<file path="src/rtl/grid_id_probe.sv">
// grid_id_probe: Avalon-MM master that reads the 4-word ID window of the grid
// close-ID slave and checks it against a fixed signature. Results are exposed
// through a small CSR slave and the sticky coe_id_ok sideband flag.
module grid_id_probe #(
    parameter logic [31:0] SIG_A      = 32'hA5A5A5A5,
    parameter logic [31:0] SIG_B      = 32'h5A5A5A5A,
    parameter int unsigned TIMEOUT    = 255,
    parameter bit          AUTO_START = 1'b1
) (
    input  logic        csi_MCLK_clk,
    input  logic        rsi_MRST_reset,

    output logic [1:0]  avm_Probe_address,
    output logic        avm_Probe_read,
    input  logic [31:0] avm_Probe_readdata,
    input  logic        avm_Probe_waitrequest,

    input  logic [1:0]  avs_Ctrl_address,
    input  logic        avs_Ctrl_read,
    input  logic        avs_Ctrl_write,
    input  logic [31:0] avs_Ctrl_writedata,
    output logic [31:0] avs_Ctrl_readdata,
    output logic        avs_Ctrl_waitrequest,

    output logic        coe_id_ok
);

    typedef enum logic [1:0] {
        IDLE  = 2'd0,
        READ  = 2'd1,
        CHECK = 2'd2
    } probeState_e;

    // The abort fires on the stall edge where the counter has already seen
    // TIMEOUT-1 stalled cycles, so exactly TIMEOUT stalled cycles are allowed.
    localparam logic [7:0] STALL_LIMIT = 8'(TIMEOUT - 1);

    probeState_e state;
    probeState_e nextState;

    logic [1:0]  idx;
    logic [7:0]  stallCnt;
    logic [31:0] cap [4];
    logic [15:0] passCnt;
    logic [15:0] failCnt;
    logic        busy;
    logic        done;
    logic        pass;
    logic        timeoutFlag;
    logic        idOk;
    logic        autoPending;

    logic        startReq;
    logic        startNow;
    logic        xferDone;
    logic        stallCycle;
    logic        stallHit;
    logic        match;

    logic        unusedCtrlBits;

    // The CSR read strobe is not needed because readdata is a pure address decode.
    assign unusedCtrlBits = &{1'b0, avs_Ctrl_read, avs_Ctrl_writedata[31:1]};

    // Counters stick at all-ones instead of wrapping back to zero.
    function automatic logic [15:0] satInc(input logic [15:0] value);
        return (value == 16'hFFFF) ? value : value + 16'd1;
    endfunction

    // Decode of start requests, transfer completion, stall and signature match.
    always_comb begin
        startReq   = avs_Ctrl_write && (avs_Ctrl_address == 2'd0) && avs_Ctrl_writedata[0];
        startNow   = (state == IDLE) && (startReq || autoPending);
        xferDone   = (state == READ) && !avm_Probe_waitrequest;
        stallCycle = (state == READ) && avm_Probe_waitrequest;
        stallHit   = stallCycle && (stallCnt == STALL_LIMIT);
        match      = (cap[0] == 32'd0) && (cap[1] == SIG_A) &&
                     (cap[2] == 32'd0) && (cap[3] == SIG_B);
    end

    // State register; reset drops the probe immediately without waiting for the slave.
    always_ff @(posedge csi_MCLK_clk or posedge rsi_MRST_reset) begin
        if (rsi_MRST_reset) begin
            state <= IDLE;
        end else begin
            state <= nextState;
        end
    end

    // Next-state logic: a start outside IDLE is simply not seen, so it cannot queue.
    always_comb begin
        nextState = state;
        unique case (state)
            IDLE: begin
                if (startNow) begin
                    nextState = READ;
                end
            end
            READ: begin
                if (stallHit) begin
                    nextState = IDLE;
                end else if (xferDone && (idx == 2'd3)) begin
                    nextState = CHECK;
                end
            end
            CHECK: begin
                nextState = IDLE;
            end
            default: begin
                nextState = IDLE;
            end
        endcase
    end

    // Master outputs: read only in READ, address follows idx which only moves on completion.
    always_comb begin
        avm_Probe_read    = (state == READ);
        avm_Probe_address = idx;
    end

    // Probe datapath: word index, stall counter, captured words, status and counters.
    always_ff @(posedge csi_MCLK_clk or posedge rsi_MRST_reset) begin
        if (rsi_MRST_reset) begin
            idx         <= 2'd0;
            stallCnt    <= 8'd0;
            for (int i = 0; i < 4; i++) begin
                cap[i] <= 32'd0;
            end
            passCnt     <= 16'd0;
            failCnt     <= 16'd0;
            busy        <= 1'b0;
            done        <= 1'b0;
            pass        <= 1'b0;
            timeoutFlag <= 1'b0;
            idOk        <= 1'b0;
            autoPending <= AUTO_START;
        end else begin
            autoPending <= 1'b0;
            if (startNow) begin
                idx         <= 2'd0;
                stallCnt    <= 8'd0;
                busy        <= 1'b1;
                done        <= 1'b0;
                pass        <= 1'b0;
                timeoutFlag <= 1'b0;
            end else if (xferDone) begin
                cap[idx] <= avm_Probe_readdata;
                stallCnt <= 8'd0;
                if (idx != 2'd3) begin
                    idx <= idx + 2'd1;
                end
            end else if (stallHit) begin
                idx         <= 2'd0;
                stallCnt    <= 8'd0;
                timeoutFlag <= 1'b1;
                done        <= 1'b1;
                pass        <= 1'b0;
                idOk        <= 1'b0;
                busy        <= 1'b0;
                failCnt     <= satInc(failCnt);
            end else if (stallCycle) begin
                stallCnt <= stallCnt + 8'd1;
            end else if (state == CHECK) begin
                idx  <= 2'd0;
                pass <= match;
                idOk <= match;
                done <= 1'b1;
                busy <= 1'b0;
                if (match) begin
                    passCnt <= satInc(passCnt);
                end else begin
                    failCnt <= satInc(failCnt);
                end
            end
        end
    end

    // CSR read mux is a pure function of the address; the slave never stalls.
    always_comb begin
        avs_Ctrl_readdata    = 32'd0;
        avs_Ctrl_waitrequest = 1'b0;
        unique case (avs_Ctrl_address)
            2'd0: avs_Ctrl_readdata = {28'd0, timeoutFlag, pass, done, busy};
            2'd1: avs_Ctrl_readdata = cap[1];
            2'd2: avs_Ctrl_readdata = cap[3];
            2'd3: avs_Ctrl_readdata = {failCnt, passCnt};
            default: avs_Ctrl_readdata = 32'd0;
        endcase
    end

    assign coe_id_ok = idOk;

endmodule
</file>
<file path="config.mk">
export PLATFORM = asap7
export DESIGN_NAME = grid_id_probe
export DESIGN_NICKNAME = d
export VERILOG_FILES = /design/src/rtl/grid_id_probe.sv
export SDC_FILE = /design/constraint.sdc
export NUM_CORES = 1
export LEC_CHECK = 0
export ABC_AREA = 1
export BUFFER_PORTS_ARGS = -buffer_cell BUFx2_ASAP7_75t_R
export CAP_MARGIN = 20
export CELL_PAD_IN_SITES_DETAIL_PLACEMENT = 0
export CELL_PAD_IN_SITES_GLOBAL_PLACEMENT = 1
export CORE_MARGIN = 1.2
export CORE_UTILIZATION = 49
export CORNER = BC
export DETAILED_ROUTE_END_ITERATION = 8
export PLACE_DENSITY = 0.79
export SLEW_MARGIN = 10
export SYNTH_ARGS = -nofsm -noshare
export SYNTH_HDL_FRONTEND = slang
export SYNTH_SLANG_ARGS = --single-unit
</file>
<file path="constraint.sdc">
# times in ps, capacitances in fF
create_clock -name csi_MCLK_clk -period 760 [get_ports csi_MCLK_clk]
set_input_delay 190 -clock csi_MCLK_clk [delete_from_list [all_inputs] [get_ports csi_MCLK_clk]]
set_output_delay 190 -clock csi_MCLK_clk [all_outputs]
set_load 2 [all_outputs]
</file>
==> results.toml, run 1 <==
[timing]
setup_viol_count_final = 0
rsz0062_at_grt = "no"
fmax_ghz = 1.77
hold_viol = 0
finalMaxSlewViolations = 0
setup_tns_ps = 0
min_period_over_period_pct = 74.2
tightestPinTransition_ps = 270
fin_crit_ps = 564
slew_headroom_pct = 15.7
finalClockSkew_ps = 6.23

[place]
gp_congestion = 0.548
portBuffers = 74
dpl_cell_area_um2 = 166
place_hpwl_um = 2160

[route]
drc = 0
antenna_left = 0
detail_route.vias_per_cell = 6.71
post_drt_wl_per_cell_um = 2.00
dr_total_vias = 9873
drt_iter0_markers = 274
dr.pass1.iters = 4
wl_um = 2950

[global_route]
overflow = 0
grt_pass1_wl_um = 4640
grt_pass1_vias = 8714
grt_max_degree = 67
grt_usage_pct = 9.06

[cts]
cts_setup_buffers = 0
cts_tree = "built"
cts.path.max_buffers = 2
clk_pin_slew_worst_paths_ps = 14
clk_latency_ps = 67
root_buffer = "BUFx4"
cts_buffers = 17
cts.sinks = 178
htree_levels = 4
ctsHoldBuffers = 0
cts_resized = 0

[hold_path]
hold_start = "failCnt[15]"
hp-class = "flop to flop"
min_path_cells = 1
min_to = "failCnt[15]"

[logic_synthesis]
syn_avg_cell_area_um2 = 0.138
netlist_area_um2 = 152
ys_dominant_reg_cell = "DFFASRHQNx1"
netlist_instances = 1102
ys.warnings.count = 1
yosysSeqAreaShare_pct = 44.4
synthArstFlopShare_pct = 100
synth-seq-cells = 178
synth_cell_type_count = 32

[layout]
nFillCells = 1715
nets = 1403
diodes = 0
drive_gt1_share_pct = 19.6
design_area_um2 = 172
area_growth_pct = 13.3

[worst_setup_path]
critPathArrivalTime_ps = 374
crit_type = "input port to output pin"
worstSetupStartpointType = "input port"
crit_fanout = 32
ff2ff_setup_slack_ps = 441
timing.rr.end = "cap[117]"
endpoint_kind = "output pin"
rr_startpoint = "state[0]"
rr_worst_depth = 6
critical_path_required_ps = 570

[floorplanning]
initial_core_util_pct = 50.1
placementRows = 64
die_w_um = 20.0
coreArea_um2 = 303
die-area_um2 = 401
die_h_um = 20.0
pin_count = 108

[pwr]
power.leakage_uw = 0.0805
power_density_mw_per_mm2 = 9910
irDropWorstVdd_v = 0.00246

[job]
maxCapViolations = 0

[status]
outcome = "complete, no violations"
[area by class of cell]
| type | count | area (µm²) | area share (%) |
|---|---|---|---|
| multi-input combinational | 736 | 74.6 | 43.3 |
| sequential | 178 | 67.5 | 39.2 |
| tie | 180 | 7.87 | 4.57 |
| timing repair buffer | 81 | 6.53 | 3.79 |
| inverter | 138 | 6.14 | 3.56 |
| tap | 128 | 3.73 | 2.17 |
| clock buffer | 17 | 3.37 | 1.95 |
| clock inverter | 14 | 2.55 | 1.48 |
[synthesized netlist by cell type, drive strengths merged, types with 9 or more instances]
cell | number | area, µm²
AND3 | 25 | 2.19
NOR3 | 22 | 3.79
AO22 | 22 | 2.89
AO21 | 92 | 8.05
NAND2 | 177 | 15.5
OAI21 | 10 | 1.17
OA21 | 64 | 6.53
DFFASRHQN | 178 | 67.5
XOR2 | 23 | 3.69
AND2 | 28 | 2.57
NOR2 | 203 | 19.0
NAND3 | 9 | 1.57
AO221 | 14 | 2.04
BUF | 48 | 3.86
AOI21 | 43 | 5.02
INV | 138 | 6.11
[registers in the layout (all words and copies together) (netlist names)]
register           flops
stallCnt               8
autoPending            1
coe_id_ok              1
cap                  128
passCnt               16
done                   1
busy                   1
state                  2
failCnt               16
pass                   1
timeoutFlag            1
avm_Probe_address      2
[layer usage]
layer	vias up	routed length [µm]	GRT usage (%)
M7	-	0	0
M6	0	0	0
M5	0	65	2.02
M4	59	264	2.51
M3	455	1320	15.9
M2	5596	1290	24.3
M1	3763	-	-
[how the worst max path moves through the flow]
stage,start,end,cells after the start
final,avs_Ctrl_address[1],avs_Ctrl_readdata[3],6
after global routing,avs_Ctrl_address[1],avs_Ctrl_readdata[3],6
after CTS,avs_Ctrl_address[1],avs_Ctrl_readdata[3],6
after detailed placement,avs_Ctrl_address[1],avs_Ctrl_readdata[3],6
after global placement,avs_Ctrl_address[1],avs_Ctrl_readdata[3],6
after floorplan,rsi_MRST_reset,autoPending,1
[where the power goes]
group,internal [µW],total [µW],switching [µW]
Sequential,553,708,154
Clock,140,293,153
Combinational,347,707,361
[logic make-up (layout without fill, tap and decap cells)]
group           count (synthesis)  in the layout  share of synthesized area, %
compound gates                247            247                          17.1
xor+xnor                       23             23                          2.43
buf+inv                       186            250                          6.56
flops                         178            178                          44.4
other cells                     2            180                        0.0575
simple gates                  466            466                          29.5
[per-stage QoR]
stage | std cells | util, % | hold WS (ps) | setup slack (ps) | power, µW
3_3_place_gp | 1438 | 54.6 | 37.0 | 197 | 1410
2_1_floorplan | 1280 | - | 35.8 | 109 | 1330
4_1_cts | 1472 | 56.8 | 38.1 | 195 | 1710
6_report | 1472 | 56.8 | 38.6 | 196 | 1710
5_1_grt | 1472 | 56.8 | 39.9 | 186 | 1770
3_5_place_dp | 1441 | 54.9 | 37.4 | 195 | 1420
[placed cells by master (no fill, tap or decap), types with 14 or more instances in the layout]
cell type    synthesis  final
AOI21x1             43     43
AND2x2              26     26
AO221x1             14     14
NOR2x1             181    181
TIEHIx1              1    178
NAND2x1            176    174
NOR2x2              22     22
DFFASRHQNx1        178    178
INVx1              135    134
AO22x1              22     22
BUFx2               43     74
OA21x2              64     64
AND3x1              25     23
NOR3x1              20     20
XOR2x2              23     23
BUFx10               0     16
AO21x1              92     92
[worst max-delay path, stage by stage]
cell and delay [ps]:
BUFx2 23, INVx1 16, NOR2x1 54, AO22x1 39, AO221x1 25, BUFx2 17
Note: power is estimated with default switching activity, not from simulation.
==> inputs of run 2 (changes only) <==
clock period = 540 ps   (was 760 ps; I/O delays follow)
==> run 2 against run 1 <==
Against the previous run:
- non-clock buffer count shrank 1
- register-to-register slack worse by 220 ps
- global-route usage about the same
==> results.toml, run 2 (synthesis gave the netlist of run 1 again) <==
[job]
maxCapViolations = 0

[timing]
min_period_over_period_pct = 84.2
tightestPinTransition_ps = 267
slew_headroom_pct = 16.7
rsz0062_at_grt = "no"
setup_tns_ps = 0
finalClockSkew_ps = 5.44
setup_slack_ps = 85.2
finalMaxSlewViolations = 0
setup_viol_count_final = 0
fin_crit_ps = 455
fmax_ghz = 2.20
hold_viol = 0

[global_route]
grt_pass1_wl_um = 4670
grt_max_degree = 92
overflow = 0
grt_pass1_vias = 8748
grt_usage_pct = 9.08

[cts]
cts_tree = "built"
clk_pin_slew_worst_paths_ps = 13
htree_levels = 4
cts_setup_buffers = 0
cts_buffers = 17
cts.path.max_buffers = 2
clk_latency_ps = 65
ctsHoldBuffers = 0
cts.sinks = 178
cts_resized = 0
root_buffer = "BUFx4"

[route]
dr.pass1.iters = 4
drc = 0
detail_route.vias_per_cell = 6.73
dr_total_vias = 9886
wl_um = 2970
drt_iter0_markers = 257
post_drt_wl_per_cell_um = 2.02
antenna_left = 0

[floorplanning]
die_w_um = 20.0
pin_count = 108
die_h_um = 20.0
placementRows = 64
initial_core_util_pct = 50.1
die-area_um2 = 401
coreArea_um2 = 303

[layout]
drive_gt1_share_pct = 19.4
diodes = 0
final_cell_mix = "181 x NOR2x1, 178 x DFFASRHQNx1, 178 x TIEHIx1"
top_regs = "cap x128, failCnt x16, passCnt x16"
layout_commonest_cell = "NOR2x1"
regMostFlops = "cap"
area_growth_pct = 12.2
largest_reg_flops = 128
nets = 1402

[pwr]
power.switching_uw = 924
power.leakage_uw = 0.0797
irDropWorstVdd_v = 0.00344
power_frac_comb_pct = 41.8
power_density_mw_per_mm2 = 13900
p_int_uw = 1460
clkPwrFrac_pct = 16.2
p_sw_share_pct = 38.8
seqPwrFrac_pct = 42.0

[place]
gp_congestion = 0.540
place_hpwl_um = 2160
portBuffers = 74
place_ws_ps = 89.0

[worst_setup_path]
critPathArrivalTime_ps = 320
rr_worst_depth = 6
endpoint_kind = "output pin"
crit_fanout = 32
critical_path_required_ps = 405
crit_type = "input port to output pin"
worstSetupStartpointType = "input port"

[hold_path]
min_path_cells = 1
hp-class = "flop to flop"

[status]
outcome = "complete, no violations"
## run 2: cell count changes in the layout (fill, tap and decap cells not counted)
cell	before	now
CKINVDCx6p67	5	0
INVx4	3	5
BUFx12	2	1
BUFx16f	1	0
BUFx2	74	75
BUFx6f	0	1
CKINVDCx5p33	0	1
INVx3	4	3
## run 2: path summary, 6_finish.rpt
path	start	endpoint	slack (ps)
setup / recovery	avs_Ctrl_address[1]	avs_Ctrl_readdata[3]	85
hold / removal	failCnt[15]	failCnt[15]	38
setup reg to reg	state[0]	cap[126]	220
hold reg to reg	failCnt[15]	failCnt[15]	38
max in group asynchronous	rsi_MRST_reset	cap[59]	306
min in group asynchronous	rsi_MRST_reset	failCnt[7]	100
## run 2: power groups by stage
stage	combinational [µW]	clock (µW)	sequential (µW)
after floorplan	878	0	986
after global placement	981	0	1010
after detailed placement	991	0	1010
after CTS	994	391	1000
after global routing	1050	405	1020
final	995	385	1000
## run 2: layer usage
layer  track usage (%)  vias to the layer above  wire length [µm]
M5                1.99                        0                67
M1                   -                     3759                 -
M7                   0                        -                 0
M2                24.7                     5630              1330
M3                16.0                      436              1320
M4                2.12                       61               245
M6                   0                        0                 0
## run 2: cell type report
class / count / area, µm²
repair buffers: 80 / 6.12
well taps: 128 / 3.73
clock buffers: 18 / 3.44
multi-input cells: 736 / 74.6
clock inverters: 11 / 1.21
fillers: 1728 / 133
inverters: 138 / 6.15
tie cells: 180 / 7.87
flip-flops and latches: 178 / 67.5
## run 2: metrics by stage
step / utilization (%) / total power [µW] / cell area (µm²) / instances / hold slack, ps
after global placement: 54.7 / 1990 / 166 / 1439 / 37.3
final: 56.3 / 2380 / 171 / 1469 / 38.1
after global routing: 56.3 / 2470 / 171 / 1469 / 39.7
after floorplan: - / 1860 / 160 / 1280 / 35.8
after detailed placement: 54.7 / 2000 / 166 / 1440 / 37.1
after CTS: 56.3 / 2390 / 171 / 1469 / 37.9
## run 2: critical path, stage by stage
cell and delay [ps]:
BUFx2 23, INVx1 15, NOR2x1 56, AO22x1 40, AO221x1 25, BUFx2 17
==> inputs of run 3 (changes only) <==
clock period = 420 ps   (was 540 ps; I/O delays follow)
==> run 3 against run 2 <==
Against the previous run:
- first-iteration DRC count is 4.3% lower
- routed wire length is 0.88% higher
- core utilization is 0.65 points higher
- die area stayed put
- non-clock buffer count is 11 higher
- count of clock-buffer cells in the layout is 3 higher
- combinational power is 28% higher
- setup slack worse by 19 ps
- design area is 1.2% higher
- cell count is 0.95% higher
- global-route usage is 0.15 points higher
- highest routed layer unchanged
==> results.toml, run 3 (synthesis gave the netlist of run 1 again) <==
[floorplanning]
coreArea_um2 = 303
die_w_um = 20.0
die_h_um = 20.0
die-area_um2 = 401
placementRows = 64
initial_core_util_pct = 50.1
pin_count = 108

[job]
maxCapViolations = 0

[route]
post_drt_wl_per_cell_um = 2.02
drt_iter0_markers = 246
detail_route.vias_per_cell = 6.69
antenna_left = 0
drc = 0
dr.pass1.iters = 4
dr_total_vias = 9916
wl_um = 2990

[global_route]
grt_usage_pct = 9.23
overflow = 0
grt_pass1_vias = 9006
grt_pass1_wl_um = 4760
grt_max_degree = 72

[timing]
min_period_over_period_pct = 84.3
fmax_ghz = 2.83
setup_slack_ps = 66.1
finalClockSkew_ps = 7.55
fin_crit_ps = 354
finalMaxSlewViolations = 0
rsz0062_at_grt = "no"
setup_viol_count_final = 0
slew_headroom_pct = 49.7
setup_tns_ps = 0
tightestPinTransition_ps = 161
hold_viol = 0

[worst_setup_path]
rr_worst_depth = 10
critPathArrivalTime_ps = 249
crit_fanout = 32
endpoint_kind = "output pin"
crit_type = "input port to output pin"
worstSetupStartpointType = "input port"
critical_path_required_ps = 315
ff2ff_setup_slack_ps = 123

[hold_path]
hp-class = "flop to flop"
min_path_cells = 1

[layout]
area_growth_pct = 13.5
drive_gt1_share_pct = 20.2
nFillCells = 1715
diodes = 0
final_cell_mix = "181 x NOR2x1, 178 x DFFASRHQNx1, 178 x TIEHIx1"
finalNonFillerCells = 1483
regMostFlops = "cap"
largest_reg_flops = 128
design_area_um2 = 173
nets = 1413
top_regs = "cap x128, failCnt x16, passCnt x16"
layout_commonest_cell = "NOR2x1"

[place]
place_hpwl_um = 2220
dp.cells = 1451
dpl_cell_area_um2 = 167
portBuffers = 74
place_ws_ps = 66.4
gp_congestion = 0.539

[cts]
cts.path.max_buffers = 2
clk_pin_slew_worst_paths_ps = 14
cts.sinks = 178
clk_latency_ps = 67
root_buffer = "BUFx4"
cts_resized = 0
ctsHoldBuffers = 0
htree_levels = 4
cts_setup_buffers = 0
cts_tree = "built"
cts_buffers = 17

[pwr]
power.leakage_uw = 0.0817
p_int_uw = 1900
power.switching_uw = 1200
p_sw_share_pct = 38.7
power_density_mw_per_mm2 = 18000
power_frac_comb_pct = 41.0
clkPwrFrac_pct = 17.6
irDropWorstVdd_v = 0.00564
seqPwrFrac_pct = 41.4

[status]
outcome = "complete, no violations"
run 3: cell type report:
class / instances / area [µm²] / share of cell area [%]
multi-input cells: 736 / 74.6 / 43.2
well taps: 128 / 3.73 / 2.16
clock inverters: 11 / 1.53 / 0.887
clock buffers: 21 / 3.98 / 2.31
repair buffers: 91 / 7.23 / 4.19
inverters: 138 / 6.15 / 3.56
tie cells: 180 / 7.87 / 4.56
flip-flops and latches: 178 / 67.5 / 39.1
run 3: layer usage:
| metal | vias up | global-route usage [%] | wire length [µm] |
|---|---|---|---|
| M1 | 3784 | - | - |
| M2 | 5592 | 24.6 | 1330 |
| M3 | 480 | 16.8 | 1360 |
| M4 | 60 | 2.29 | 248 |
| M5 | 0 | 1.78 | 58 |
| M6 | 0 | 0 | 0 |
| M7 | - | 0 | 0 |
run 3: final timing paths:
path	endpoint	from
max in group asynchronous	cap[101]	rsi_MRST_reset
worst min-delay path	failCnt[15]	failCnt[15]
min in group asynchronous	failCnt[9]	rsi_MRST_reset
worst min register to register	failCnt[15]	failCnt[15]
worst max-delay path	avs_Ctrl_readdata[3]	avs_Ctrl_address[0]
worst max register to register	passCnt[5]	passCnt[0]
run 3: critical path: stages:
cell     delay, ps
BUFx2           26
NOR2x1          15
BUFx3           28
AO22x1          29
AO221x1         23
BUFx2           17
run 3: power by group through the flow:
stage                     Clock, µW  Combinational [µW]  Sequential (µW)
final                           545                1270             1280
after global routing            571                1340             1300
after CTS                       552                1280             1290
after detailed placement          0                1270             1300
after global placement            0                1260             1300
after floorplan                   0                1130             1270
run 3: stage by stage:
step	power (µW)	util, %	hold slack [ps]
after floorplan	2400	-	35.8
after CTS	3110	56.9	38.1
after detailed placement	2570	55.1	37.4
final	3100	56.9	38.5
after global placement	2560	55.1	37.1
after global routing	3210	56.9	38.9
